Note: the PDK is modified. The flow below ran on ASAP7 with modified .lib files, in which the cells' delays, pin capacitances and power were randomly rescaled. The results are therefore not those of the original ASAP7. The other PDK files (.lef, .gds, wire RC) are unchanged.

File: config.mk
export PLATFORM = asap7
export DESIGN_NAME = addsub_share_arb
export DESIGN_NICKNAME = d
export VERILOG_FILES = /design/src/rtl/addsub_share_arb.sv
export SDC_FILE = /design/constraint.sdc
export NUM_CORES = 1
export LEC_CHECK = 0
export ABC_AREA = 1
export BC_NLDM_LIB_FILES = /design/modified/asap7sc7p5t_AO_RVT_FF_nldm_211120.lib /design/modified/asap7sc7p5t_INVBUF_RVT_FF_nldm_220122.lib /design/modified/asap7sc7p5t_OA_RVT_FF_nldm_211120.lib /design/modified/asap7sc7p5t_SIMPLE_RVT_FF_nldm_211120.lib /design/modified/asap7sc7p5t_SEQ_RVT_FF_nldm_220123.lib
export BUFFER_PORTS_ARGS = -buffer_cell BUFx2_ASAP7_75t_R
export CORE_MARGIN = 1.2
export CORE_UTILIZATION = 46
export CORNER = BC
export CTS_BUF_LIST = BUFx4_ASAP7_75t_R BUFx8_ASAP7_75t_R
export CTS_CLUSTER_DIAMETER = 5
export DETAILED_ROUTE_END_ITERATION = 12
export GPL_ROUTABILITY_DRIVEN = 0
export HOLD_SLACK_MARGIN = 2.0
export PLACE_DENSITY = 0.79
export SLEW_MARGIN = 20
export SYNTH_ARGS = -nofsm -noshare
export SYNTH_HDL_FRONTEND = slang
export SYNTH_HIERARCHICAL = 1
export SYNTH_MINIMUM_KEEP_SIZE = 0
export SYNTH_SLANG_ARGS = --single-unit
File: constraint.sdc
# times in ps, capacitances in fF
create_clock -name clk -period 530 [get_ports clk]
set_input_delay 26.5 -clock clk [delete_from_list [all_inputs] [get_ports clk]]
set_output_delay 26.5 -clock clk [all_outputs]
set_load 1 [all_outputs]
File: src/rtl/addsub_share_arb.sv
// Round-robin (or fixed-priority with ADDSUB_FIXED_PRIO_EN) arbiter sharing one
// saturating 16-bit add/sub datapath among NUM_REQ requesters, registered result.
module cla_16bit (
    input  logic [15:0] i_a,
    input  logic [15:0] i_b,
    input  logic        i_cin,
    output logic [15:0] o_sum
);
    logic [15:0] w_p;
    logic [15:0] w_g;
    logic [15:0] w_c;
    logic [2:0]  w_gp;
    logic [2:0]  w_gg;
    logic [3:0]  w_gc;

    assign w_p = i_a ^ i_b;
    assign w_g = i_a & i_b;

    // Two-level lookahead: group carries first, then ripple within 4-bit groups
    always_comb begin
        w_gc    = '0;
        w_gc[0] = i_cin;
        w_gp    = '0;
        w_gg    = '0;
        for (int j = 0; j < 3; j++) begin
            w_gp[j] = &w_p[4*j +: 4];
            w_gg[j] = w_g[4*j+3]
                    | (w_p[4*j+3] & w_g[4*j+2])
                    | (w_p[4*j+3] & w_p[4*j+2] & w_g[4*j+1])
                    | (w_p[4*j+3] & w_p[4*j+2] & w_p[4*j+1] & w_g[4*j]);
            w_gc[j+1] = w_gg[j] | (w_gp[j] & w_gc[j]);
        end
    end

    always_comb begin
        w_c = '0;
        for (int j = 0; j < 4; j++) begin
            w_c[4*j] = w_gc[j];
            for (int k = 0; k < 3; k++) begin
                w_c[4*j+k+1] = w_g[4*j+k] | (w_p[4*j+k] & w_c[4*j+k]);
            end
        end
    end

    assign o_sum = w_p ^ w_c;
endmodule

module addsub_share_arb #(
    parameter int NUM_REQ = 4,
    parameter int IDW     = 2
) (
    input  logic                    clk,
    input  logic                    rst_n,
    input  logic [NUM_REQ-1:0]      req_valid,
    output logic [NUM_REQ-1:0]      req_ready,
    input  logic [16*NUM_REQ-1:0]   req_a,
    input  logic [16*NUM_REQ-1:0]   req_b,
    input  logic [NUM_REQ-1:0]      req_sub,
    output logic                    resp_valid,
    input  logic                    resp_ready,
    output logic [IDW-1:0]          resp_id,
    output logic [15:0]             resp_sum,
    output logic                    resp_ovfl
);
    logic               r_valid;
    logic [IDW-1:0]     r_id;
    logic [15:0]        r_sum;
    logic               r_ovfl;

    logic [NUM_REQ-1:0] w_gnt_oh;
    logic [IDW-1:0]     w_gnt_idx;
    logic               w_found;
    logic               w_can_accept;
    logic               w_accept;
    logic [15:0]        w_a;
    logic [15:0]        w_b;
    logic               w_sub;
    logic [15:0]        w_b_eff;
    logic [15:0]        w_raw;
    logic               w_ovfl;
    logic [15:0]        w_res;

`ifdef ADDSUB_FIXED_PRIO_EN
    always_comb begin
        w_gnt_oh  = '0;
        w_gnt_idx = '0;
        w_found   = 1'b0;
        for (int i = 0; i < NUM_REQ; i++) begin
            if (req_valid[i] && !w_found) begin
                w_found     = 1'b1;
                w_gnt_oh[i] = 1'b1;
                w_gnt_idx   = IDW'(i);
            end
        end
    end
`else
    logic [IDW-1:0] r_rr_ptr;

    // Pass one covers indices above the pointer, pass two wraps to the rest
    always_comb begin
        w_gnt_oh  = '0;
        w_gnt_idx = '0;
        w_found   = 1'b0;
        for (int i = 0; i < NUM_REQ; i++) begin
            if (req_valid[i] && !w_found && (i > int'(r_rr_ptr))) begin
                w_found     = 1'b1;
                w_gnt_oh[i] = 1'b1;
                w_gnt_idx   = IDW'(i);
            end
        end
        for (int i = 0; i < NUM_REQ; i++) begin
            if (req_valid[i] && !w_found && (i <= int'(r_rr_ptr))) begin
                w_found     = 1'b1;
                w_gnt_oh[i] = 1'b1;
                w_gnt_idx   = IDW'(i);
            end
        end
    end

    always_ff @(posedge clk) begin
        if (!rst_n) begin
            r_rr_ptr <= IDW'(NUM_REQ - 1);
        end else if (w_accept) begin
            r_rr_ptr <= w_gnt_idx;
        end
    end
`endif

    assign w_can_accept = ~r_valid | resp_ready;
    assign req_ready    = (rst_n && w_can_accept) ? w_gnt_oh : '0;
    assign w_accept     = |(req_valid & req_ready);

    always_comb begin
        w_a   = '0;
        w_b   = '0;
        w_sub = 1'b0;
        for (int i = 0; i < NUM_REQ; i++) begin
            if (w_gnt_oh[i]) begin
                w_a   = req_a[16*i +: 16];
                w_b   = req_b[16*i +: 16];
                w_sub = req_sub[i];
            end
        end
    end

    assign w_b_eff = w_sub ? ~w_b : w_b;

    cla_16bit u_cla (
        .i_a   (w_a),
        .i_b   (w_b_eff),
        .i_cin (w_sub),
        .o_sum (w_raw)
    );

    // Comparing against the effective B covers both the add and sub rules
    assign w_ovfl = (w_a[15] == w_b_eff[15]) && (w_raw[15] != w_a[15]);
    assign w_res  = !w_ovfl ? w_raw : (w_a[15] ? 16'h8000 : 16'h7FFF);

    always_ff @(posedge clk) begin
        if (!rst_n) begin
            r_valid <= 1'b0;
            r_id    <= '0;
            r_sum   <= '0;
            r_ovfl  <= 1'b0;
        end else if (w_accept) begin
            r_valid <= 1'b1;
            r_id    <= w_gnt_idx;
            r_sum   <= w_res;
            r_ovfl  <= w_ovfl;
        end else if (resp_ready) begin
            r_valid <= 1'b0;
        end
    end

    assign resp_valid = r_valid;
    assign resp_id    = r_id;
    assign resp_sum   = r_sum;
    assign resp_ovfl  = r_ovfl;
endmodule
File: asap7_excerpts/config.mk
# Excerpt of asap7/config.mk
# A value set with ?= is a default, which the design's own settings replace.
export DONT_USE_CELLS          = *x1p*_ASAP7* *xp*_ASAP7*
export DONT_USE_CELLS          += SDF* ICG*
export MIN_ROUTING_LAYER       ?= M2
export MIN_CLK_ROUTING_LAYER   ?= M4
export MAX_ROUTING_LAYER       ?= M7
File: asap7_excerpts/tech.lef
# Excerpt of asap7/lef/asap7_tech_1x_201209.lef
LAYER M2
  TYPE ROUTING ;
  DIRECTION HORIZONTAL ;
  WIDTH 0.018 ;
  PITCH 0.045 0.036 ;
END M2
LAYER M3
  TYPE ROUTING ;
  DIRECTION VERTICAL ;
  PITCH 0.036 ;
  WIDTH 0.018 ;
END M3
LAYER M4
  TYPE ROUTING ;
  DIRECTION HORIZONTAL ;
  PITCH 0.048 ;
  WIDTH 0.024 ;
END M4
LAYER M5
  TYPE ROUTING ;
  DIRECTION VERTICAL ;
  PITCH 0.048 ;
  WIDTH 0.024 ;
END M5
LAYER M6
  TYPE ROUTING ;
  DIRECTION HORIZONTAL ;
  PITCH 0.064 ;
  WIDTH 0.032 ;
END M6
LAYER M7
  TYPE ROUTING ;
  DIRECTION VERTICAL ;
  PITCH 0.064 ;
  WIDTH 0.032 ;
  TYPE ROUTING ;
  DIRECTION VERTICAL ;
END M7
# Excerpt of asap7/lef/asap7sc7p5t_28_R_1x_220121a.lef
SITE asap7sc7p5t
  CLASS CORE ;
  SIZE 0.054 BY 0.270 ;
END asap7sc7p5t
File: asap7_excerpts/setRC.tcl
# Excerpt of asap7/setRC.tcl
# Resistance in kohm and capacitance in fF, per um of wire. Final timing uses extracted values instead.
set_layer_rc -layer M2 -resistance 4.62311E-02 -capacitance 1.84542E-01
set_layer_rc -layer M3 -resistance 3.63251E-02 -capacitance 1.53955E-01
set_layer_rc -layer M4 -resistance 2.03083E-02 -capacitance 1.89434E-01
set_layer_rc -layer M5 -resistance 1.93005E-02 -capacitance 1.71593E-01
set_layer_rc -layer M6 -resistance 1.18619E-02 -capacitance 1.76146E-01
set_layer_rc -layer M7 -resistance 1.25311E-02 -capacitance 1.47030E-01
set_wire_rc -signal -resistance 3.23151E-02 -capacitance 1.73323E-01
set_wire_rc -clock -resistance 5.13971E-02 -capacitance 1.44549E-01
File: asap7_excerpts/modified/cells.lib
/* Modified .lib (not the original ASAP7 values) */
/* An excerpt, not the whole library; the values are the modified ones that the flow read. It holds,
   for a selection of cell families, the type with the most total area after synthesis (run 1). It
   also covers part of the worst setup path after synthesis (run 1). Some of that path's arcs have
   their delay table, with only the index points near the path's slews and loads. Of an arc's
   conditions, only those that set its delay on the path are kept. Further tables are examples, with
   their first few index points only. All files have the units and conditions of the first. Other
   cells, attributes and tables are omitted. */
/* /design/modified/asap7sc7p5t_AO_RVT_FF_nldm_211120.lib (modified) */
library (asap7sc7p5t_AO_RVT_FF_nldm_211120) {
  delay_model : table_lookup;
  capacitive_load_unit (1,ff);
  leakage_power_unit : "1pW";
  time_unit : "1ps";
  voltage_unit : "1V";
  input_threshold_pct_fall : 50;
  input_threshold_pct_rise : 50;
  nom_voltage : 0.77;
  output_threshold_pct_fall : 50;
  output_threshold_pct_rise : 50;
  slew_lower_threshold_pct_fall : 10;
  slew_lower_threshold_pct_rise : 10;
  slew_upper_threshold_pct_fall : 90;
  slew_upper_threshold_pct_rise : 90;
  lu_table_template (delay_template_7x7_x1) {
    variable_1 : input_net_transition;
    variable_2 : total_output_net_capacitance;
  }
  power_lut_template (power_template_7x7_x1) {
    variable_1 : input_transition_time;
    variable_2 : total_output_net_capacitance;
  }
  cell (AOI21x1_ASAP7_75t_R) {
    area : 0.11664;
    leakage_power () {
      value : 71.0975;
    }
    pin (Y) {
      direction : output;
      function : "(!A1 * !B) + (!A2 * !B)";
      internal_power () {
        related_pin : "B";
        when : "(!A1 * !A2)";
        rise_power (power_template_7x7_x1) {
          index_1 ("5, 10, 20");
          index_2 ("0.36, 0.72");
          values ( \
            "0.37352, 0.379019", \
            "0.367234, 0.370285", \
            "0.372116, 0.373207" \
          );
        }
      }
    }
    pin (A1) {
      direction : input;
      capacitance : 0.94224;
      rise_capacitance : 0.929693;
      fall_capacitance : 0.94224;
    }
    pin (A2) {
      direction : input;
      capacitance : 0.828225;
      rise_capacitance : 0.827518;
      fall_capacitance : 0.828225;
    }
    pin (B) {
      direction : input;
      capacitance : 0.943631;
      rise_capacitance : 0.943631;
      fall_capacitance : 0.941739;
    }
  }
  cell (AOI22x1_ASAP7_75t_R) {
    area : 0.1458;
    pin (Y) {
      direction : output;
      function : "(!A1 * !B1) + (!A1 * !B2) + (!A2 * !B1) + (!A2 * !B2)";
      timing () {
        related_pin : "B1";
        timing_sense : negative_unate;
        timing_type : combinational;
        when : "(!A1 * A2 * B2)";
        cell_rise (delay_template_7x7_x1) {
          index_1 ("10, 20, 40");
          index_2 ("0.72, 1.44");
          values ( \
            "10.5773, 12.4419", \
            "12.6833, 14.7445", \
            "15.7451, 18.2002" \
          );
        }
      }
    }
    pin (A1) {
      direction : input;
      capacitance : 0.911172;
      rise_capacitance : 0.911172;
      fall_capacitance : 0.898259;
    }
    pin (A2) {
      direction : input;
      capacitance : 1.01457;
      rise_capacitance : 1.01457;
      fall_capacitance : 1.01424;
    }
    pin (B1) {
      direction : input;
      capacitance : 0.838424;
      rise_capacitance : 0.83787;
      fall_capacitance : 0.838424;
    }
    pin (B2) {
      direction : input;
      capacitance : 0.948906;
      rise_capacitance : 0.937802;
      fall_capacitance : 0.948906;
    }
  }
}
/* /design/modified/asap7sc7p5t_INVBUF_RVT_FF_nldm_220122.lib (modified) */
library (asap7sc7p5t_INVBUF_RVT_FF_nldm_211120) {
  lu_table_template (delay_template_7x7_x1) {
    variable_1 : input_net_transition;
    variable_2 : total_output_net_capacitance;
  }
  power_lut_template (power_template_7x7_x1) {
    variable_1 : input_transition_time;
    variable_2 : total_output_net_capacitance;
  }
  cell (BUFx12f_ASAP7_75t_R) {
    area : 0.26244;
    pin (Y) {
      direction : output;
      function : "A";
      timing () {
        related_pin : "A";
        timing_sense : positive_unate;
        timing_type : combinational;
        cell_fall (delay_template_7x7_x1) {
          index_1 ("10, 20");
          index_2 ("5.76, 11.52, 23.04");
          values ( \
            "22.7219, 25.5889, 30.4051", \
            "27.6581, 30.5473, 35.392" \
          );
        }
      }
    }
    pin (A) {
      direction : input;
      capacitance : 1.95131;
      rise_capacitance : 1.95131;
      fall_capacitance : 1.94768;
    }
  }
  cell (BUFx2_ASAP7_75t_R) {
    area : 0.0729;
    leakage_power () {
      value : 126.989;
    }
    pin (Y) {
      direction : output;
      function : "A";
    }
    pin (A) {
      direction : input;
      capacitance : 0.432782;
      rise_capacitance : 0.432782;
      fall_capacitance : 0.43253;
    }
  }
  cell (INVx1_ASAP7_75t_R) {
    area : 0.04374;
    leakage_power () {
      value : 22.8313;
    }
    pin (Y) {
      direction : output;
      function : "!A";
      internal_power () {
        related_pin : "A";
        rise_power (power_template_7x7_x1) {
          index_1 ("5, 10");
          index_2 ("0.72, 1.44, 2.88");
          values ( \
            "0.262272, 0.270115, 0.276552", \
            "0.252522, 0.257243, 0.262021" \
          );
        }
      }
    }
    pin (A) {
      direction : input;
      capacitance : 0.519624;
      rise_capacitance : 0.519595;
      fall_capacitance : 0.519624;
    }
  }
  cell (INVx3_ASAP7_75t_R) {
    area : 0.0729;
    pin (Y) {
      direction : output;
      function : "!A";
      timing () {
        related_pin : "A";
        timing_sense : negative_unate;
        timing_type : combinational;
        cell_fall (delay_template_7x7_x1) {
          index_1 ("10, 20, 40");
          index_2 ("1.44, 2.88, 5.76");
          values ( \
            "6.10399, 8.09194, 11.2487", \
            "7.57336, 10.2963, 14.4618", \
            "9.39675, 12.9707, 18.5785" \
          );
        }
      }
    }
    pin (A) {
      direction : input;
      capacitance : 1.48918;
      rise_capacitance : 1.48859;
      fall_capacitance : 1.48918;
    }
  }
}
/* /design/modified/asap7sc7p5t_OA_RVT_FF_nldm_211120.lib (modified) */
library (asap7sc7p5t_OA_RVT_FF_nldm_211120) {
  lu_table_template (delay_template_7x7_x1) {
    variable_1 : input_net_transition;
    variable_2 : total_output_net_capacitance;
  }
  cell (OAI21x1_ASAP7_75t_R) {
    area : 0.11664;
    leakage_power () {
      value : 63.1865;
    }
    pin (Y) {
      direction : output;
      function : "(!A1 * !A2) + (!B)";
      timing () {
        related_pin : "A1";
        timing_sense : negative_unate;
        timing_type : combinational;
        cell_rise (delay_template_7x7_x1) {
          index_1 ("5, 10, 20");
          index_2 ("0.72, 1.44");
          values ( \
            "11.7411, 14.6917", \
            "14.0595, 16.9637", \
            "17.9285, 21.5207" \
          );
        }
      }
    }
    pin (A1) {
      direction : input;
      capacitance : 0.892231;
      rise_capacitance : 0.892231;
      fall_capacitance : 0.881942;
    }
    pin (A2) {
      direction : input;
      capacitance : 0.776822;
      rise_capacitance : 0.775879;
      fall_capacitance : 0.776822;
    }
    pin (B) {
      direction : input;
      capacitance : 0.992801;
      rise_capacitance : 0.992354;
      fall_capacitance : 0.992801;
    }
  }
}
/* /design/modified/asap7sc7p5t_SIMPLE_RVT_FF_nldm_211120.lib (modified) */
library (asap7sc7p5t_SIMPLE_RVT_FF_nldm_250407) {
  lu_table_template (delay_template_7x7) {
    variable_1 : input_net_transition;
    variable_2 : total_output_net_capacitance;
  }
  cell (AND2x2_ASAP7_75t_R) {
    area : 0.08748;
    cell_leakage_power : 86.82;
    leakage_power () {
      value : 86.82;
    }
    pin (Y) {
      direction : output;
      function : "(A * B)";
    }
    pin (A) {
      direction : input;
      capacitance : 0.486353;
      rise_capacitance : 0.486353;
      fall_capacitance : 0.476643;
    }
    pin (B) {
      direction : input;
      capacitance : 0.496229;
      rise_capacitance : 0.49548;
      fall_capacitance : 0.496229;
    }
  }
  cell (AND2x4_ASAP7_75t_R) {
    area : 0.1458;
    pin (Y) {
      direction : output;
      function : "(A * B)";
      timing () {
        related_pin : "A";
        timing_sense : positive_unate;
        timing_type : combinational;
        cell_fall (delay_template_7x7) {
          index_1 ("10, 20, 40, 80");
          index_2 ("2.88, 5.76");
          values ( \
            "25.0735, 28.5771", \
            "30.2597, 33.7605", \
            "38.2846, 41.9457", \
            "49.6916, 53.6304" \
          );
        }
      }
    }
    pin (A) {
      direction : input;
      capacitance : 0.970329;
      rise_capacitance : 0.970329;
      fall_capacitance : 0.950885;
    }
    pin (B) {
      direction : input;
      capacitance : 0.935078;
      rise_capacitance : 0.933418;
      fall_capacitance : 0.935078;
    }
  }
  cell (FAx1_ASAP7_75t_R) {
    area : 0.20412;
    cell_leakage_power : 197.785;
    leakage_power () {
      value : 197.785;
    }
    pin (CON) {
      direction : output;
      function : "(!A * !B) + (!A * !CI) + (!B * !CI)";
      timing () {
        related_pin : "CI";
        timing_sense : negative_unate;
        timing_type : combinational;
        when : "(A * !B)";
        cell_fall (delay_template_7x7) {
          index_1 ("10, 20, 40");
          index_2 ("0.72, 1.44, 2.88");
          values ( \
            "13.0605, 16.2776, 22.554", \
            "16.1125, 19.4312, 25.7247", \
            "20.2196, 24.5945, 31.9918" \
          );
        }
      }
    }
    pin (SN) {
      direction : output;
      function : "(A * B * !CI) + (A * !B * CI) + (!A * B * CI) + (!A * !B * !CI)";
    }
    pin (A) {
      direction : input;
      capacitance : 1.87982;
      rise_capacitance : 1.87982;
      fall_capacitance : 1.87809;
    }
    pin (B) {
      direction : input;
      capacitance : 2.06262;
      rise_capacitance : 2.05961;
      fall_capacitance : 2.06262;
    }
    pin (CI) {
      direction : input;
      capacitance : 1.51919;
      rise_capacitance : 1.51712;
      fall_capacitance : 1.51919;
    }
  }
  cell (NAND2x1_ASAP7_75t_R) {
    area : 0.08748;
    cell_leakage_power : 90.5483;
    leakage_power () {
      value : 90.5483;
    }
    pin (Y) {
      direction : output;
      function : "(!A) + (!B)";
      timing () {
        related_pin : "B";
        timing_sense : negative_unate;
        timing_type : combinational;
        cell_rise (delay_template_7x7) {
          index_1 ("10, 20, 40");
          index_2 ("0.72, 1.44, 2.88");
          values ( \
            "7.95995, 10.1147, 14.168", \
            "10.2471, 13.0968, 17.6101", \
            "13.5963, 17.3298, 23.2549" \
          );
        }
      }
    }
    pin (A) {
      direction : input;
      capacitance : 0.917133;
      rise_capacitance : 0.917133;
      fall_capacitance : 0.888513;
    }
    pin (B) {
      direction : input;
      capacitance : 0.918467;
      rise_capacitance : 0.917099;
      fall_capacitance : 0.918467;
    }
  }
  cell (NOR2x1_ASAP7_75t_R) {
    area : 0.08748;
    cell_leakage_power : 55.0475;
    leakage_power () {
      value : 55.0475;
    }
    pin (Y) {
      direction : output;
      function : "(!A * !B)";
      timing () {
        related_pin : "A";
        timing_sense : negative_unate;
        timing_type : combinational;
        cell_rise (delay_template_7x7) {
          index_1 ("5, 10, 20");
          index_2 ("0.72, 1.44");
          values ( \
            "11.7382, 15.0063", \
            "13.8466, 17.219", \
            "16.5629, 20.5838" \
          );
        }
      }
    }
    pin (A) {
      direction : input;
      capacitance : 1.1766;
      rise_capacitance : 1.13697;
      fall_capacitance : 1.1766;
    }
    pin (B) {
      direction : input;
      capacitance : 1.19253;
      rise_capacitance : 1.19253;
      fall_capacitance : 1.19041;
    }
  }
  cell (OR2x2_ASAP7_75t_R) {
    area : 0.08748;
    cell_leakage_power : 73.6913;
    leakage_power () {
      value : 73.6913;
    }
    pin (Y) {
      direction : output;
      function : "(A) + (B)";
      timing () {
        related_pin : "A";
        timing_sense : positive_unate;
        timing_type : combinational;
        cell_rise (delay_template_7x7) {
          index_1 ("5, 10, 20");
          index_2 ("1.44, 2.88, 5.76");
          values ( \
            "15.2836, 17.8037, 22.2465", \
            "16.9535, 19.4672, 23.9181", \
            "20.1009, 22.6145, 27.0537" \
          );
        }
      }
    }
    pin (A) {
      direction : input;
      capacitance : 0.562637;
      rise_capacitance : 0.550281;
      fall_capacitance : 0.562637;
    }
    pin (B) {
      direction : input;
      capacitance : 0.560601;
      rise_capacitance : 0.560601;
      fall_capacitance : 0.560042;
    }
  }
  cell (XOR2x2_ASAP7_75t_R) {
    area : 0.16038;
    cell_leakage_power : 212.922;
    leakage_power () {
      value : 212.922;
    }
    pin (Y) {
      direction : output;
      function : "(A * !B) + (!A * B)";
      timing () {
        related_pin : "A";
        timing_sense : non_unate;
        timing_type : combinational;
        cell_rise (delay_template_7x7) {
          index_1 ("5, 10");
          index_2 ("1.44, 2.88");
          values ( \
            "23.7056, 26.3587", \
            "25.2114, 27.8687" \
          );
        }
      }
    }
    pin (A) {
      direction : input;
      capacitance : 0.886285;
      rise_capacitance : 0.81766;
      fall_capacitance : 0.886285;
    }
    pin (B) {
      direction : input;
      capacitance : 0.962749;
      rise_capacitance : 0.962749;
      fall_capacitance : 0.956928;
    }
  }
}
/* /design/modified/asap7sc7p5t_SEQ_RVT_FF_nldm_220123.lib (modified) */
library (asap7sc7p5t_SEQ_RVT_FF_nldm_220123) {
  lu_table_template (delay_template_7x7) {
    variable_1 : input_net_transition;
    variable_2 : total_output_net_capacitance;
  }
  power_lut_template (passive_power_template_7x1) {
    variable_1 : input_transition_time;
  }
  cell (DFFHQNx1_ASAP7_75t_R) {
    area : 0.2916;
    leakage_power () {
      value : 144.67;
    }
    pin (QN) {
      direction : output;
      function : "IQN";
      timing () {
        related_pin : "CLK";
        timing_sense : non_unate;
        timing_type : rising_edge;
        cell_rise (delay_template_7x7) {
          index_1 ("5, 10, 20");
          index_2 ("2.88, 5.76");
          values ( \
            "39.1303, 47.5175", \
            "40.5464, 48.9526", \
            "42.937, 51.3257" \
          );
        }
      }
    }
    pin (CLK) {
      direction : input;
      capacitance : 0.417608;
      rise_capacitance : 0.413959;
      fall_capacitance : 0.417608;
      internal_power () {
        when : "(!D * !QN)";
        fall_power (passive_power_template_7x1) {
          index_1 ("5, 10");
          values ( \
            "1.11681, 1.10779" \
          );
        }
      }
    }
    pin (D) {
      direction : input;
      capacitance : 0.49708;
      rise_capacitance : 0.49708;
      fall_capacitance : 0.495405;
    }
    ff (IQN,IQNN) {
      clocked_on : "CLK";
      next_state : "!D";
    }
  }
}
# results with the modified .lib
==> Cells and area after synthesis (run 1), for the excerpt's cell types <==
{ "synth_cell_usage": {"columns": ["cell", "n", "area_um2"], "rows": [
  ["DFFHQNx1", 22, 6.415],
  ["AOI21x1", 54, 6.299],
  ["INVx1", 115, 5.030],
  ["XOR2x2", 23, 3.689],
  ["NAND2x1", 35, 3.062],
  ["AOI22x1", 17, 2.479],
  ["FAx1", 12, 2.449],
  ["BUFx2", 32, 2.333],
  ["OAI21x1", 4, 0.467],
  ["AND2x2", 4, 0.350],
  ["OR2x2", 4, 0.350],
  ["AND2x4", 2, 0.292],
  ["BUFx12f", 1, 0.262],
  ["NOR2x1", 3, 0.262],
  ["INVx3", 3, 0.219],
  ["other types (16)", 93, 12.364],
  ["total", 424, 46.321]
]} }

==> Cell delays on the worst setup path before layout (run 1) <==
Ideal clock, no wire load.
{ "synth_path_start": {"path_kind": "flip-flop to flip-flop", "launch_clk_at_ps": 0.0} }
{ "synth_path_arcs": {"columns": ["cell", "arc", "edge_in_out", "in_slew_ps", "load_fF", "arc_delay_ps"], "rows": [
  ["DFFHQNx1", "CLK -> QN", "rise -> rise", 0.0, 4.08, 41.2],
  ["INVx3", "A -> Y", "rise -> fall", 30.0, 3.08, 12.0],
  ["AOI21x1", "A2 -> Y", "fall -> rise", 14.7, 2.74, 15.1],
  ["AOI21x1", "B -> Y", "rise -> fall", 21.9, 4.28, 16.8],
  ["AND2x4", "A -> Y", "fall -> fall", 27.8, 4.02, 34.8],
  ["BUFx2", "A -> Y", "fall -> fall", 14.2, 8.38, 41.8],
  ["AOI22x1", "B1 -> Y", "fall -> rise", 38.8, 0.52, 14.9],
  ["INVx1", "A -> Y", "rise -> fall", 17.4, 0.41, 7.4],
  ["AO221x1", "C -> Y", "fall -> fall", 8.3, 0.89, 22.3],
  ["XOR2x2", "A -> Y", "fall -> rise", 9.8, 2.06, 26.3],
  ["FAx1", "B -> CON", "rise -> fall", 11.4, 1.89, 19.8],
  ["INVx2", "A -> Y", "fall -> rise", 35.3, 2.34, 15.9],
  ["(+5 left out)", null, null, null, null, null],
  ["NAND2x1", "B -> Y", "fall -> rise", 19.4, 1.52, 13.1],
  ["FAx1", "CI -> CON", "rise -> fall", 15.3, 0.52, 13.8],
  ["INVx1", "A -> Y", "fall -> rise", 18.3, 1.52, 14.1],
  ["FAx1", "CI -> CON", "rise -> fall", 17.4, 1.52, 18.9],
  ["FAx1", "CI -> CON", "fall -> rise", 26.9, 0.96, 22.2],
  ["XOR2x2", "B -> Y", "rise -> rise", 32.6, 2.41, 33.2],
  ["INVx1", "A -> Y", "rise -> fall", 12.3, 0.74, 7.9],
  ["AOI211x1", "B -> Y", "fall -> rise", 8.9, 0.93, 11.0],
  ["AOI21x1", "A1 -> Y", "rise -> fall", 16.8, 1.00, 9.7],
  ["BUFx6f", "A -> Y", "fall -> fall", 15.2, 8.49, 29.4],
  ["BUFx12f", "A -> Y", "fall -> fall", 17.7, 9.31, 28.3],
  ["AOI21x1", "A2 -> Y", "fall -> rise", 14.0, 0.50, 8.8]
]} }
{ "synth_path_end": {"arrival_time_ps": 537.0, "required_time_ps": 515.8, "setup_slack_ps": -21.2} }

# results with the modified .lib
==> results of run 1 <==
worst min-delay path by stage:
stage	from	to
after CTS	resp_ready	resp_valid
final	resp_ready	resp_valid
after global placement	resp_sum[14]	resp_sum[14]
after global routing	resp_ready	resp_valid
after detailed placement	resp_sum[2]	resp_sum[2]
after floorplan	rst_n	r_rr_ptr[0]
final cells by class:
cell class,count,area [µm²]
Clock buffer,3,0.306
Clock inverter,1,0.0729
Fill cell,538,35.0
Inverter,120,5.47
Multi-Input combinational cell,245,31.7
Sequential cell,22,6.43
Tap cell,72,2.10
Timing Repair Buffer,204,16.0
metal layers:
layer	global-route usage	wire length, µm	up-vias
M7	0	0	-
M6	0	0	0
M5	0.0346	81	0
M4	0.0535	186	71
M3	0.166	543	307
M2	0.183	396	2018
M1	-	-	1681
critical path: cells and delay by family (launching register included):
kind / cells / cell delay [ps]
AOI/OAI and AO/OA: 11 / 156
xor gates and xnor gates: 2 / 57
adders and majority gates: 3 / 56
buffers and inverters: 8 / 144
DFF: 1 / 47
and+or+nand+nor: 4 / 43
cell usage in the layout (no fill, tap or decap), drive strengths merged:
cell type	n
NAND2	37
FA	12
AO22	15
OAI21	4
OA22	1
AO21	19
OR2	4
AOI211	4
XOR2	23
BUF	207
AND2	7
NOR3	1
MAJ	1
NAND3	7
INV	121
AOI21	54
AOI22	17
AO221	30
NOR2	3
DFFHQN	22
XNOR2	6
power by group:
group	total, µW	internal (µW)	switching (µW)	leakage, µW
logic	827	446	380	0.0388
clock network	31.5	14.7	16.9	0.000368
registers	178	166	11.9	0.00338
per-stage QoR:
stage / instance area [µm²] / util / std cells / hold slack [ps] / power, µW
2_1_floorplan: 46.5 / - / 424 / 23.7 / 889
3_3_place_gp: 58.5 / 0.602 / 633 / 41.1 / 953
3_5_place_dp: 58.5 / 0.602 / 633 / 40.9 / 963
4_1_cts: 59.4 / 0.612 / 643 / 7.19 / 999
5_1_grt: 62.1 / 0.639 / 667 / 6.46 / 1090
6_report: 62.1 / 0.639 / 667 / 6.55 / 1040
logic make-up after synthesis:
kind of cell    Yosys count
compound gates          144
xor+xnor                 29
fa+ha+maj                13
buf+inv                 158
flops                    22
simple gates             58
sequential cells by signal, summed over array words and instances (netlist names):
register	flops
r_rr_ptr	2
resp_id	2
resp_ovfl	1
resp_sum	16
resp_valid	1
repair_timing:
| action | 4_1_cts | 5_1_grt |
|---|---|---|
| gates cloned | 0 | 4 |
| hold buffers | 3 | 0 |
| gates resized for setup | 1 | 23 |
| endpoints found under the hold margin | 3 | 0 |
| setup buffers | 3 | 20 |
| pin swaps | 1 | 12 |
| endpoints found under the setup margin | 8 | 16 |
==> PnR_summary.wiki, run 1 <==
{| class="wikitable"
! Metric !! Value
|-
| Run status || finished, final reports clean
|-
| Cell type with the highest occurrence count on the critical path || AOI21x1
|-
| Antenna-violating nets left || 0
|-
| Final critical delay including setup and external delays || about 520 ps
|-
| Quantity of I/O buffers inserted on ports || ~160
|-
| CTS tree || done
|-
| Beginning of the worst register-to-register path || r_rr_ptr[1]
|-
| Netlist area before placement || roughly 46 µm²
|-
| Full die area || around 150 µm²
|-
| Slowest Stage Delay on Critical Path || approximately 47 ps
|-
| Setup violation total in the final timing report || 0
|-
| Core Area || ~97 µm²
|-
| Largest net degree at the start of global routing || 30
|-
| Max-slew headroom || 0.431
|-
| Leakage || approximately 0.043 µW
|-
| Cell Rows || 36
|-
| Class of the tightest hold or removal check || primary input to flip-flop
|-
| Setup total negative slack || 0 ps
|-
| Final worst slack || approximately 11 ps
|-
| Setup repair after global routing missed its margin || true
|-
| Final Hold Vio Count || 0
|-
| Vias in the first global route || around 4000
|-
| Xor-xnor portion of the synthesized cell area || 0.101
|-
| Maximum clock skew at final layout || 2.86 ps
|-
| Maximum clock frequency || between 1500 and 2000 MHz
|-
| Adder-cell area share of the yosys netlist || 0.0557
|-
| DPL Wire Length || just over 1000 µm
|-
| Wire length of the first global-routing pass || between 1500 and 2000 µm
|-
| Share of layout cells above drive strength 1 || 0.450
|-
| Largest buffer count on any clock path || 2
|-
| Post-synthesis sequential area ratio || 0.138
|-
| List of most frequent post-synthesis cells || INVx1, AOI21x1, NAND2x1, BUFx2, AO221x1
|-
| Num CTS Buffers || 3
|-
| Hold path cells || 4
|-
| Biggest area consumer among synthesized cells || DFFHQNx1
|-
| Number of cells on the worst reg-to-reg path || 28
|-
| Largest family of logic cells by synthesized area || compound AO/OA/AOI/OAI gates
|-
| Type of the setup path with the least slack || flip-flop to flip-flop
|-
| Via count || between 4000 and 5000
|-
| Highest net fanout along the worst path || 7
|-
| Mean routed wirelength per cell || between 1.5 and 2 µm
|-
| I/O pin cnt || 163
|-
| Max-cap violations || 0
|-
| Area contributors post-synth || DFFHQNx1, AOI21x1, INVx1, AO221x1, XOR2x2
|-
| Category of the worst setup path launch point || flip-flop
|-
| Share of the synthesized area in compound gates (AO/OA/AOI/OAI) || 0.391
|-
| Start point of the critical path || r_rr_ptr[1]
|-
| Commonest register cell after synthesis || DFFHQNx1
|-
| CP endpoint || resp_sum[15]
|-
| Final layout net count || approximately 750
|-
| Initial Utilization || 0.477
|-
| Required time of the critical path || roughly 590 ps
|-
| Antenna Cells || 0
|-
| Max IR drop VDD || about 0.0055 V
|-
| Synthesis-stage register bit count || 22
|-
| Post-synthesis average cell area || roughly 0.11 µm²
|-
| Maximum level of the CTS H-tree || 1
|-
| Slew @ Worst Pin || roughly 180 ps
|-
| Cells after Synth || ~420
|-
| Library cell contributing the largest single delay on the critical path || DFFHQNx2
|-
| Final period util || 0.979
|-
| Reg-to-Reg End || resp_sum[15]
|-
| Detailed Route WL || approximately 1200 µm
|-
| Reg2Reg Setup Slack || between 10 and 15 ps
|-
| Worst skew pair latency || between 60 and 70 ps
|-
| Nets in the synthesized netlist || around 580
|-
| Overall die width || 12.4 µm
|-
| Total congestion overflow after global routing || 0
|-
| Root Buffer || BUFx4
|-
| Share of the synthesized area in the top cell type || 0.138
|-
| Total clock sinks || 22
|-
| Unique masters post-synth || 31
|-
| Die H || roughly 12 µm
|-
| Post-CTS clock slew at the launch and capture registers of the worst setup and hold paths || 27 ps
|-
| Ratio of routed vias to standard cells || between 6 and 7
|-
| Number of pins exceeding their max-slew limit in the final report || 0
|-
| DRC violations left || 0
|-
| Async set-reset flop share out of synthesis || 0
|-
| Power per Cell Area || around 17000 nW/µm²
|-
| Drt pass-1 iters || 4
|-
| Tot GR Track Use || 0.0887
|-
| Yosys warning total || 33
|-
| Setup slack at placement || -13.1 ps
|-
| Cell with the most instances after synthesis || INVx1
|-
| Signed area change from the synthesized netlist to the final layout || 34.0%
|-
| Worst EP arrival || about 570 ps
|-
| DRT iter0 DRCs || 132
|-
| Simple-Gate Fraction of Synth Area || 0.130
|-
| Element type at the critical path end || flip-flop
|}
No activity file was read; power rests on OpenSTA's default activity.
==> inputs of run 2 (changes only) <==
--- a/config.mk
+++ b/config.mk
@@ -17,6 +17,7 @@
 export GPL_ROUTABILITY_DRIVEN = 0
 export HOLD_SLACK_MARGIN = 2.0
 export PLACE_DENSITY = 0.79
+export REMOVE_ABC_BUFFERS = 1
 export SLEW_MARGIN = 20
 export SYNTH_ARGS = -nofsm -noshare
 export SYNTH_HDL_FRONTEND = slang
# results with the modified .lib
==> run 2 against run 1 <==
  * Total power grew 1.2%
  * Hold slack lost 4.2 ps
  * Combinational power grew 0.8%
  * Via count grew 0.27%
  * Cell area grew 0.14%
  * Core utilization grew 0.090 points
  * Largest power group unchanged
==> PnR_summary.wiki, run 2 (synthesis gave the netlist of run 1 again) <==
{| class="wikitable"
! Metric !! Value
|-
| Flip-flop count of the largest register, all copies and words added || 16 (unchanged)
|-
| I/O pin cnt || 163 (unchanged)
|-
| Wire length of the first global-routing pass || 1790 µm (-1.2%)
|-
| Quantity of I/O buffers inserted on ports || 162 (unchanged)
|-
| Top library cells by usage in the layout, fill and taps aside || BUFx2, INVx1, AOI21x1
|-
| Via count || 4088 (+0.27%)
|-
| Vias in the first global route || 4127 (+3.0%)
|-
| Max-cap violations || 0 (unchanged)
|-
| DRT iter0 DRCs || 112 (-15%)
|-
| Antenna-violating nets left || 0 (unchanged)
|-
| Maximum clock frequency || 1920 MHz (-0.38%)
|-
| Non-filler instance count after layout || 665 (-0.30%)
|-
| Class of the tightest hold or removal check || primary input to flip-flop
|-
| Total clock sinks || 22 (unchanged)
|-
| Ratio of routed vias to standard cells || 6.15 (+0.57%)
|-
| M3 layer usage reported by global route || 0.167 (+0.00160)
|-
| Cell type with the highest occurrence count on the critical path || AOI21x1
|-
| Die H || 12.4 µm (unchanged)
|-
| Tot GR Track Use || 0.0866 (-0.00201)
|-
| Sum of internal, switching and leakage power || 1050 µW (+1.2%)
|-
| Num CTS Buffers || 3 (unchanged)
|-
| Final critical delay including setup and external delays || 521 ps (+1.96 ps)
|-
| Worst EP arrival || 576 ps (+2 ps)
|-
| Detailed Route WL || 1170 µm (-3.2%)
|-
| Power per Cell Area || 16900 nW/µm² (+1.1%)
|-
| DPL Wire Length || 975 µm (-3.7%)
|-
| Full die area || 155 µm² (unchanged)
|-
| M4 Routed Length || 140 µm (-25%)
|-
| Total congestion overflow after global routing || 0 (unchanged)
|-
| Run status || finished, final reports clean
|-
| Required time of the critical path || 585 ps (about the same)
|-
| Cell Rows || 36 (unchanged)
|-
| DRC violations left || 0 (unchanged)
|-
| Maximum clock skew at final layout || 3.06 ps (+0.200 ps)
|-
| M4 GRT Util || 0.0333 (-0.0202)
|-
| Share of layout cells above drive strength 1 || 0.435 (-0.0153)
|-
| Worst skew pair latency || 64 ps (about the same)
|-
| Max IR drop VDD || 0.00573 V (+4.4%)
|-
| Final Hold Vio Count || 0 (unchanged)
|-
| Slowest Stage Delay on Critical Path || 46 ps (about the same)
|-
| Number of placed instances, taps included || 633 (unchanged)
|-
| Leading cell type in the layout, fill and taps excluded || BUFx2
|-
| Largest buffer count on any clock path || 2 (unchanged)
|-
| Category of the worst setup path launch point || flip-flop
|-
| Post-Route Utilization || 0.640 (+0.000901)
|-
| Global-route M2 utilization || 0.180 (-0.00327)
|-
| Root Buffer || BUFx4
|-
| Mean routed wirelength per cell || 1.76 µm (-2.9%)
|-
| Setup total negative slack || 0 ps (unchanged)
|-
| Fill cells || 556 (+3.3%)
|-
| Library cell contributing the largest single delay on the critical path || DFFHQNx1
|-
| Largest net degree at the start of global routing || 25 (-17%)
|-
| Core Area || 97.1 µm² (unchanged)
|-
| Overall die width || 12.4 µm (unchanged)
|-
| Setup violation total in the final timing report || 0 (unchanged)
|-
| Number of pins exceeding their max-slew limit in the final report || 0 (unchanged)
|-
| Max-slew headroom || 0.425 (-0.00658)
|-
| CTS tree || done
|-
| Setup repair after global routing missed its margin || true
|-
| Post-CTS clock slew at the launch and capture registers of the worst setup and hold paths || 26 ps (about the same)
|-
| Maximum level of the CTS H-tree || 1 (unchanged)
|-
| Routing layer with the top usage in global route || M2
|-
| Drt pass-1 iters || 4 (unchanged)
|-
| Antenna Cells || 0 (unchanged)
|-
| Highest net fanout along the worst path || 8 (+1)
|-
| Slew @ Worst Pin || 184 ps (+2.10 ps)
|-
| Signed area change from the synthesized netlist to the final layout || 34.2%
|-
| Leakage || 0.0430 µW (+1.2%)
|-
| Wire length on M3 || 534 µm (-1.7%)
|-
| Final period util || 0.983 (+0.00370)
|-
| Wire length on M2 || 378 µm (-4.5%)
|-
| Final layout net count || 745 (-0.27%)
|-
| Initial Utilization || 0.477 (unchanged)
|-
| Type of the setup path with the least slack || flip-flop to flip-flop
|-
| Element type at the critical path end || flip-flop
|-
| Worst Hold Margin || 2.32 ps (-4.22 ps)
|}
[run 2: metrics by stage]
step | worst slack (ps) | instance area, µm²
after global placement | 3.11 | 58.5
after floorplan | -54.1 | 43.2
after detailed placement | -6.50 | 58.5
final | 9.06 | 62.2
after CTS | 1.82 | 59.8
after global routing | -11.9 | 62.2
[run 2: worst paths after layout]
path	from	to	slack, ps	cells after the start
hold reg to reg	resp_sum[13]	resp_sum[13]	42	2
hold / removal	rst_n	r_rr_ptr[1]	2	3
setup / recovery	r_rr_ptr[1]	resp_sum[10]	9	25
setup reg to reg	r_rr_ptr[1]	resp_sum[10]	9	25
[run 2: final cells by class]
type	instances	area (µm²)	area share
Sequential cell	22	6.42	0.103
Timing Repair Buffer	202	16.1	0.260
Tap cell	72	2.10	0.0338
Multi-Input combinational cell	245	31.6	0.508
Clock buffer	4	0.481	0.00774
Inverter	120	5.44	0.0875
[run 2: worst max-delay path: cells and delay by family, from the launching register on]
family	cells	cell delay [ps]
AO/OA/AOI/OAI	7	87
XOR/XNOR	3	91
adder cells (fa/ha/maj)	3	56
buffers and inverters	7	155
flip-flops	1	46
AND/OR/NAND/NOR	5	70
[run 2: timing repair]
| item | CTS | global route |
|---|---|---|
| setup endpoints to repair | 16 | 16 |
| pin swaps | 2 | 32 |
| hold buffers | 2 | 0 |
| setup buffers | 2 | 19 |
| gates resized for setup | 4 | 8 |
| hold endpoints to repair | 3 | 0 |
| gates cloned | 2 | 3 |
[run 2: metal layers]
| metal | up-vias | part of all wire |
|---|---|---|
| M2 | 2025 | 0.32 |
| M3 | 277 | 0.46 |
| M6 | 0 | 0 |
| M1 | 1678 | - |
| M5 | 0 | 0.098 |
| M4 | 108 | 0.12 |
| M7 | - | 0 |
[run 2: report_power, final]
| part | switching [µW] | internal (µW) | total [µW] |
|---|---|---|---|
| clock network | 16.2 | 20.9 | 37.1 |
| logic | 384 | 450 | 834 |
| registers | 12.1 | 166 | 178 |
==> inputs of run 3 (changes only) <==
--- a/config.mk
+++ b/config.mk
@@ -9,14 +9,14 @@
 export BC_NLDM_LIB_FILES = /design/modified/asap7sc7p5t_AO_RVT_FF_nldm_211120.lib /design/modified/asap7sc7p5t_INVBUF_RVT_FF_nldm_220122.lib /design/modified/asap7sc7p5t_OA_RVT_FF_nldm_211120.lib /design/modified/asap7sc7p5t_SIMPLE_RVT_FF_nldm_211120.lib /design/modified/asap7sc7p5t_SEQ_RVT_FF_nldm_220123.lib
 export BUFFER_PORTS_ARGS = -buffer_cell BUFx2_ASAP7_75t_R
 export CORE_MARGIN = 1.2
-export CORE_UTILIZATION = 46
+export CORE_UTILIZATION = 45
 export CORNER = BC
-export CTS_BUF_LIST = BUFx4_ASAP7_75t_R BUFx8_ASAP7_75t_R
+export CTS_BUF_LIST = BUFx8_ASAP7_75t_R BUFx16f_ASAP7_75t_R
 export CTS_CLUSTER_DIAMETER = 5
 export DETAILED_ROUTE_END_ITERATION = 12
 export GPL_ROUTABILITY_DRIVEN = 0
 export HOLD_SLACK_MARGIN = 2.0
-export PLACE_DENSITY = 0.79
+export PLACE_DENSITY = 0.77
 export REMOVE_ABC_BUFFERS = 1
 export SLEW_MARGIN = 20
 export SYNTH_ARGS = -nofsm -noshare
# results with the modified .lib
==> run 3 against run 2 <==
  * Via count barely moved
  * Total power rose by 0.95%
  * Sequential share of layout area barely moved
  * Critical endpoint is now resp_sum[15]
  * Highest routed layer unchanged
==> PnR_summary.wiki, run 3 (synthesis gave the netlist of run 1 again) <==
{| class="wikitable"
! Metric !! Value
|-
| Number of cells on the worst reg-to-reg path || 27 (+8.0%)
|-
| Antenna Cells || 0 (unchanged)
|-
| Post-CTS clock slew at the launch and capture registers of the worst setup and hold paths || 19 ps (-7 ps)
|-
| Die H || 12.5 µm (+0.89%)
|-
| DRT iter0 DRCs || 143 (+28%)
|-
| Largest net degree at the start of global routing || 26 (+4.0%)
|-
| Final critical delay including setup and external delays || 525 ps (+4.33 ps)
|-
| Leading cell type in the layout, fill and taps excluded || BUFx2
|-
| Final worst slack || 4.72 ps (-4.33 ps)
|-
| Combined area of the multi-input logic cells || 31.4 µm² (-0.51%)
|-
| Fill cells || 555 (-0.18%)
|-
| Run status || finished, final reports clean
|-
| Max-slew headroom || 0.440 (+0.0148)
|-
| DPL Wire Length || 965 µm (-1.0%)
|-
| Category of the worst setup path launch point || flip-flop
|-
| Total clock sinks || 22 (unchanged)
|-
| Sum of internal, switching and leakage power || 1060 µW (+0.95%)
|-
| Largest buffer count on any clock path || 2 (unchanged)
|-
| Hold EP || r_rr_ptr[1]
|-
| Final layout net count || 741 (-0.54%)
|-
| Reg-to-Reg End || resp_sum[15]
|-
| M4 Routed Length || 118 µm (-16%)
|-
| Setup violation total in the final timing report || 0 (unchanged)
|-
| Power per Cell Area || 17100 nW/µm² (+1.1%)
|-
| Setup repair after global routing missed its margin || true
|-
| DRC violations left || 0 (unchanged)
|-
| Mean routed wirelength per cell || 1.73 µm (-1.5%)
|-
| Worst EP arrival || 572 ps (-4 ps)
|-
| Tot GR Track Use || 0.0843 (-0.00236)
|-
| Setup slack at placement || -15.6 ps (-9.11 ps)
|-
| Max-cap violations || 0 (unchanged)
|-
| Worst Hold Margin || 11.3 ps (+9.00 ps)
|-
| Core Area || 101 µm² (+3.9%)
|-
| Antenna-violating nets left || 0 (unchanged)
|-
| Wire length of the first global-routing pass || 1810 µm (+1.3%)
|-
| Quantity of I/O buffers inserted on ports || 162 (unchanged)
|-
| Type of the setup path with the least slack || flip-flop to flip-flop
|-
| Maximum level of the CTS H-tree || 1 (unchanged)
|-
| Dpl cell area || 58.8 µm² (+0.50%)
|-
| Num CTS Buffers || 3 (unchanged)
|-
| Highest net fanout along the worst path || 7 (-1)
|-
| Total congestion overflow after global routing || 0 (unchanged)
|-
| Reg2Reg Setup Slack || 5 ps (-4 ps)
|-
| Element type at the critical path end || flip-flop
|-
| Detailed Route WL || 1150 µm (-1.8%)
|-
| Flip-flop count of the largest register, all copies and words added || 16 (unchanged)
|-
| Vias in the first global route || 4130 (+0.073%)
|-
| Leakage || 0.0427 µW (-0.67%)
|-
| Class of the tightest hold or removal check || primary input to flip-flop
|-
| Beginning of the worst register-to-register path || r_rr_ptr[1]
|-
| Top library cells by usage in the layout, fill and taps aside || BUFx2, INVx1, AOI21x1
|-
| Maximum clock frequency || 1900 MHz (-0.82%)
|-
| Cell Rows || 37 (+2.8%)
|-
| Number of pins exceeding their max-slew limit in the final report || 0 (unchanged)
|-
| Full die area || 157 µm² (+1.8%)
|-
| Ratio of routed vias to standard cells || 6.17 (+0.33%)
|-
| Final period util || 0.991 (+0.00817)
|-
| Overall die width || 12.5 µm (+0.89%)
|-
| I/O pin cnt || 163 (unchanged)
|-
| Final Hold Vio Count || 0 (unchanged)
|-
| Root Buffer || BUFx8
|-
| CTS tree || done
|-
| Initial Utilization || 0.459 (-0.0179)
|-
| Max IR drop VDD || 0.00662 V (+16%)
|-
| Wire length on M3 || 514 µm (-3.7%)
|-
| Storage element area || 6.43 µm² (+0.23%)
|-
| Hold path cells || 3 (unchanged)
|-
| Signed area change from the synthesized netlist to the final layout || 34.0%
|-
| Design area || 62.1 µm² (-0.16%)
|-
| Maximum clock skew at final layout || 1.54 ps (-1.52 ps)
|-
| Worst skew pair latency || 57 ps (-7 ps)
|-
| Wire length on M2 || 381 µm (+0.79%)
|-
| HP Start || rst_n
|-
| Via count || 4089 (+0.024%)
|-
| Required time of the critical path || 577 ps (-8 ps)
|-
| Slew @ Worst Pin || 179 ps (-4.73 ps)
|-
| Drt pass-1 iters || 4 (unchanged)
|-
| Share of layout cells above drive strength 1 || 0.435 (-0.000441)
|}
## run 3: routing by layer
metal,global-route usage,up-vias,part of all wire
M1,-,1667,-
M2,0.170,2031,0.33
M3,0.158,276,0.45
M4,0.0279,115,0.10
M5,0.0592,0,0.12
M6,0,0,0
M7,0,-,0
## run 3: final cells by class
type	instances	area share
Clock inverter	1	0.00117
Timing Repair Buffer	199	0.258
Clock buffer	3	0.00846
Multi-Input combinational cell	244	0.506
Sequential cell	22	0.104
Inverter	120	0.0876
Tap cell	74	0.0348
## run 3: worst max-delay path by stage
| stage | from | endpoint | slack (ps) | depth (start not counted) |
|---|---|---|---|---|
| 2_1_floorplan | r_rr_ptr[0] | resp_sum[15] | -54 | 26 |
| 3_3_place_gp | req_valid[3] | resp_ovfl | -1 | 27 |
| 3_5_place_dp | r_rr_ptr[0] | resp_ovfl | -16 | 27 |
| 4_1_cts | r_rr_ptr[0] | resp_sum[14] | 2 | 27 |
| 5_1_grt | r_rr_ptr[1] | resp_sum[15] | -20 | 27 |
| 6_report | r_rr_ptr[1] | resp_sum[15] | 5 | 27 |
## run 3: metrics by stage
stage,utilization,TNS (ps),instances
6_report,0.615,0,663
5_1_grt,0.615,-249,663
4_1_cts,0.600,0,650
3_5_place_dp,0.583,-239,637
3_3_place_gp,0.583,-12.1,637
2_1_floorplan,-,-683,386
## run 3: worst max-delay path: stages, from the launching register on
cell and delay [ps]:
DFFHQNx2 46, INVx3 8, AOI21x1 16, AOI21x1 17
NAND2x1 15, AOI21x1 22, BUFx12f 35, AOI22x1 12
INVx1 7, AO221x1 23, XOR2x2 27, XNOR2x2 28
AOI211x1 12, NAND2x1 9, NAND2x1 13, OAI21x1 14
NAND2x1 17, FAx1 15, INVx1 16, FAx1 21
FAx1 22, XOR2x2 29, INVx2 7, AOI211x1 7
AOI21x1 21, BUFx3 35, NAND2x1 7, AOI21x1 8
## run 3: what timing repair did
item	in CTS	in global routing
setup endpoints to repair	16	17
pin swaps	3	25
setup buffers	4	13
resized for setup	9	6
hold buffers	2	0
hold endpoints to repair	3	0
cloned	3	0
## run 3: power breakdown
part	leakage (µW)	switching [µW]	internal (µW)	total, µW
clock network	0.000701	19.1	25.9	45.0
logic	0.0386	382	454	836
registers	0.00338	11.9	166	178
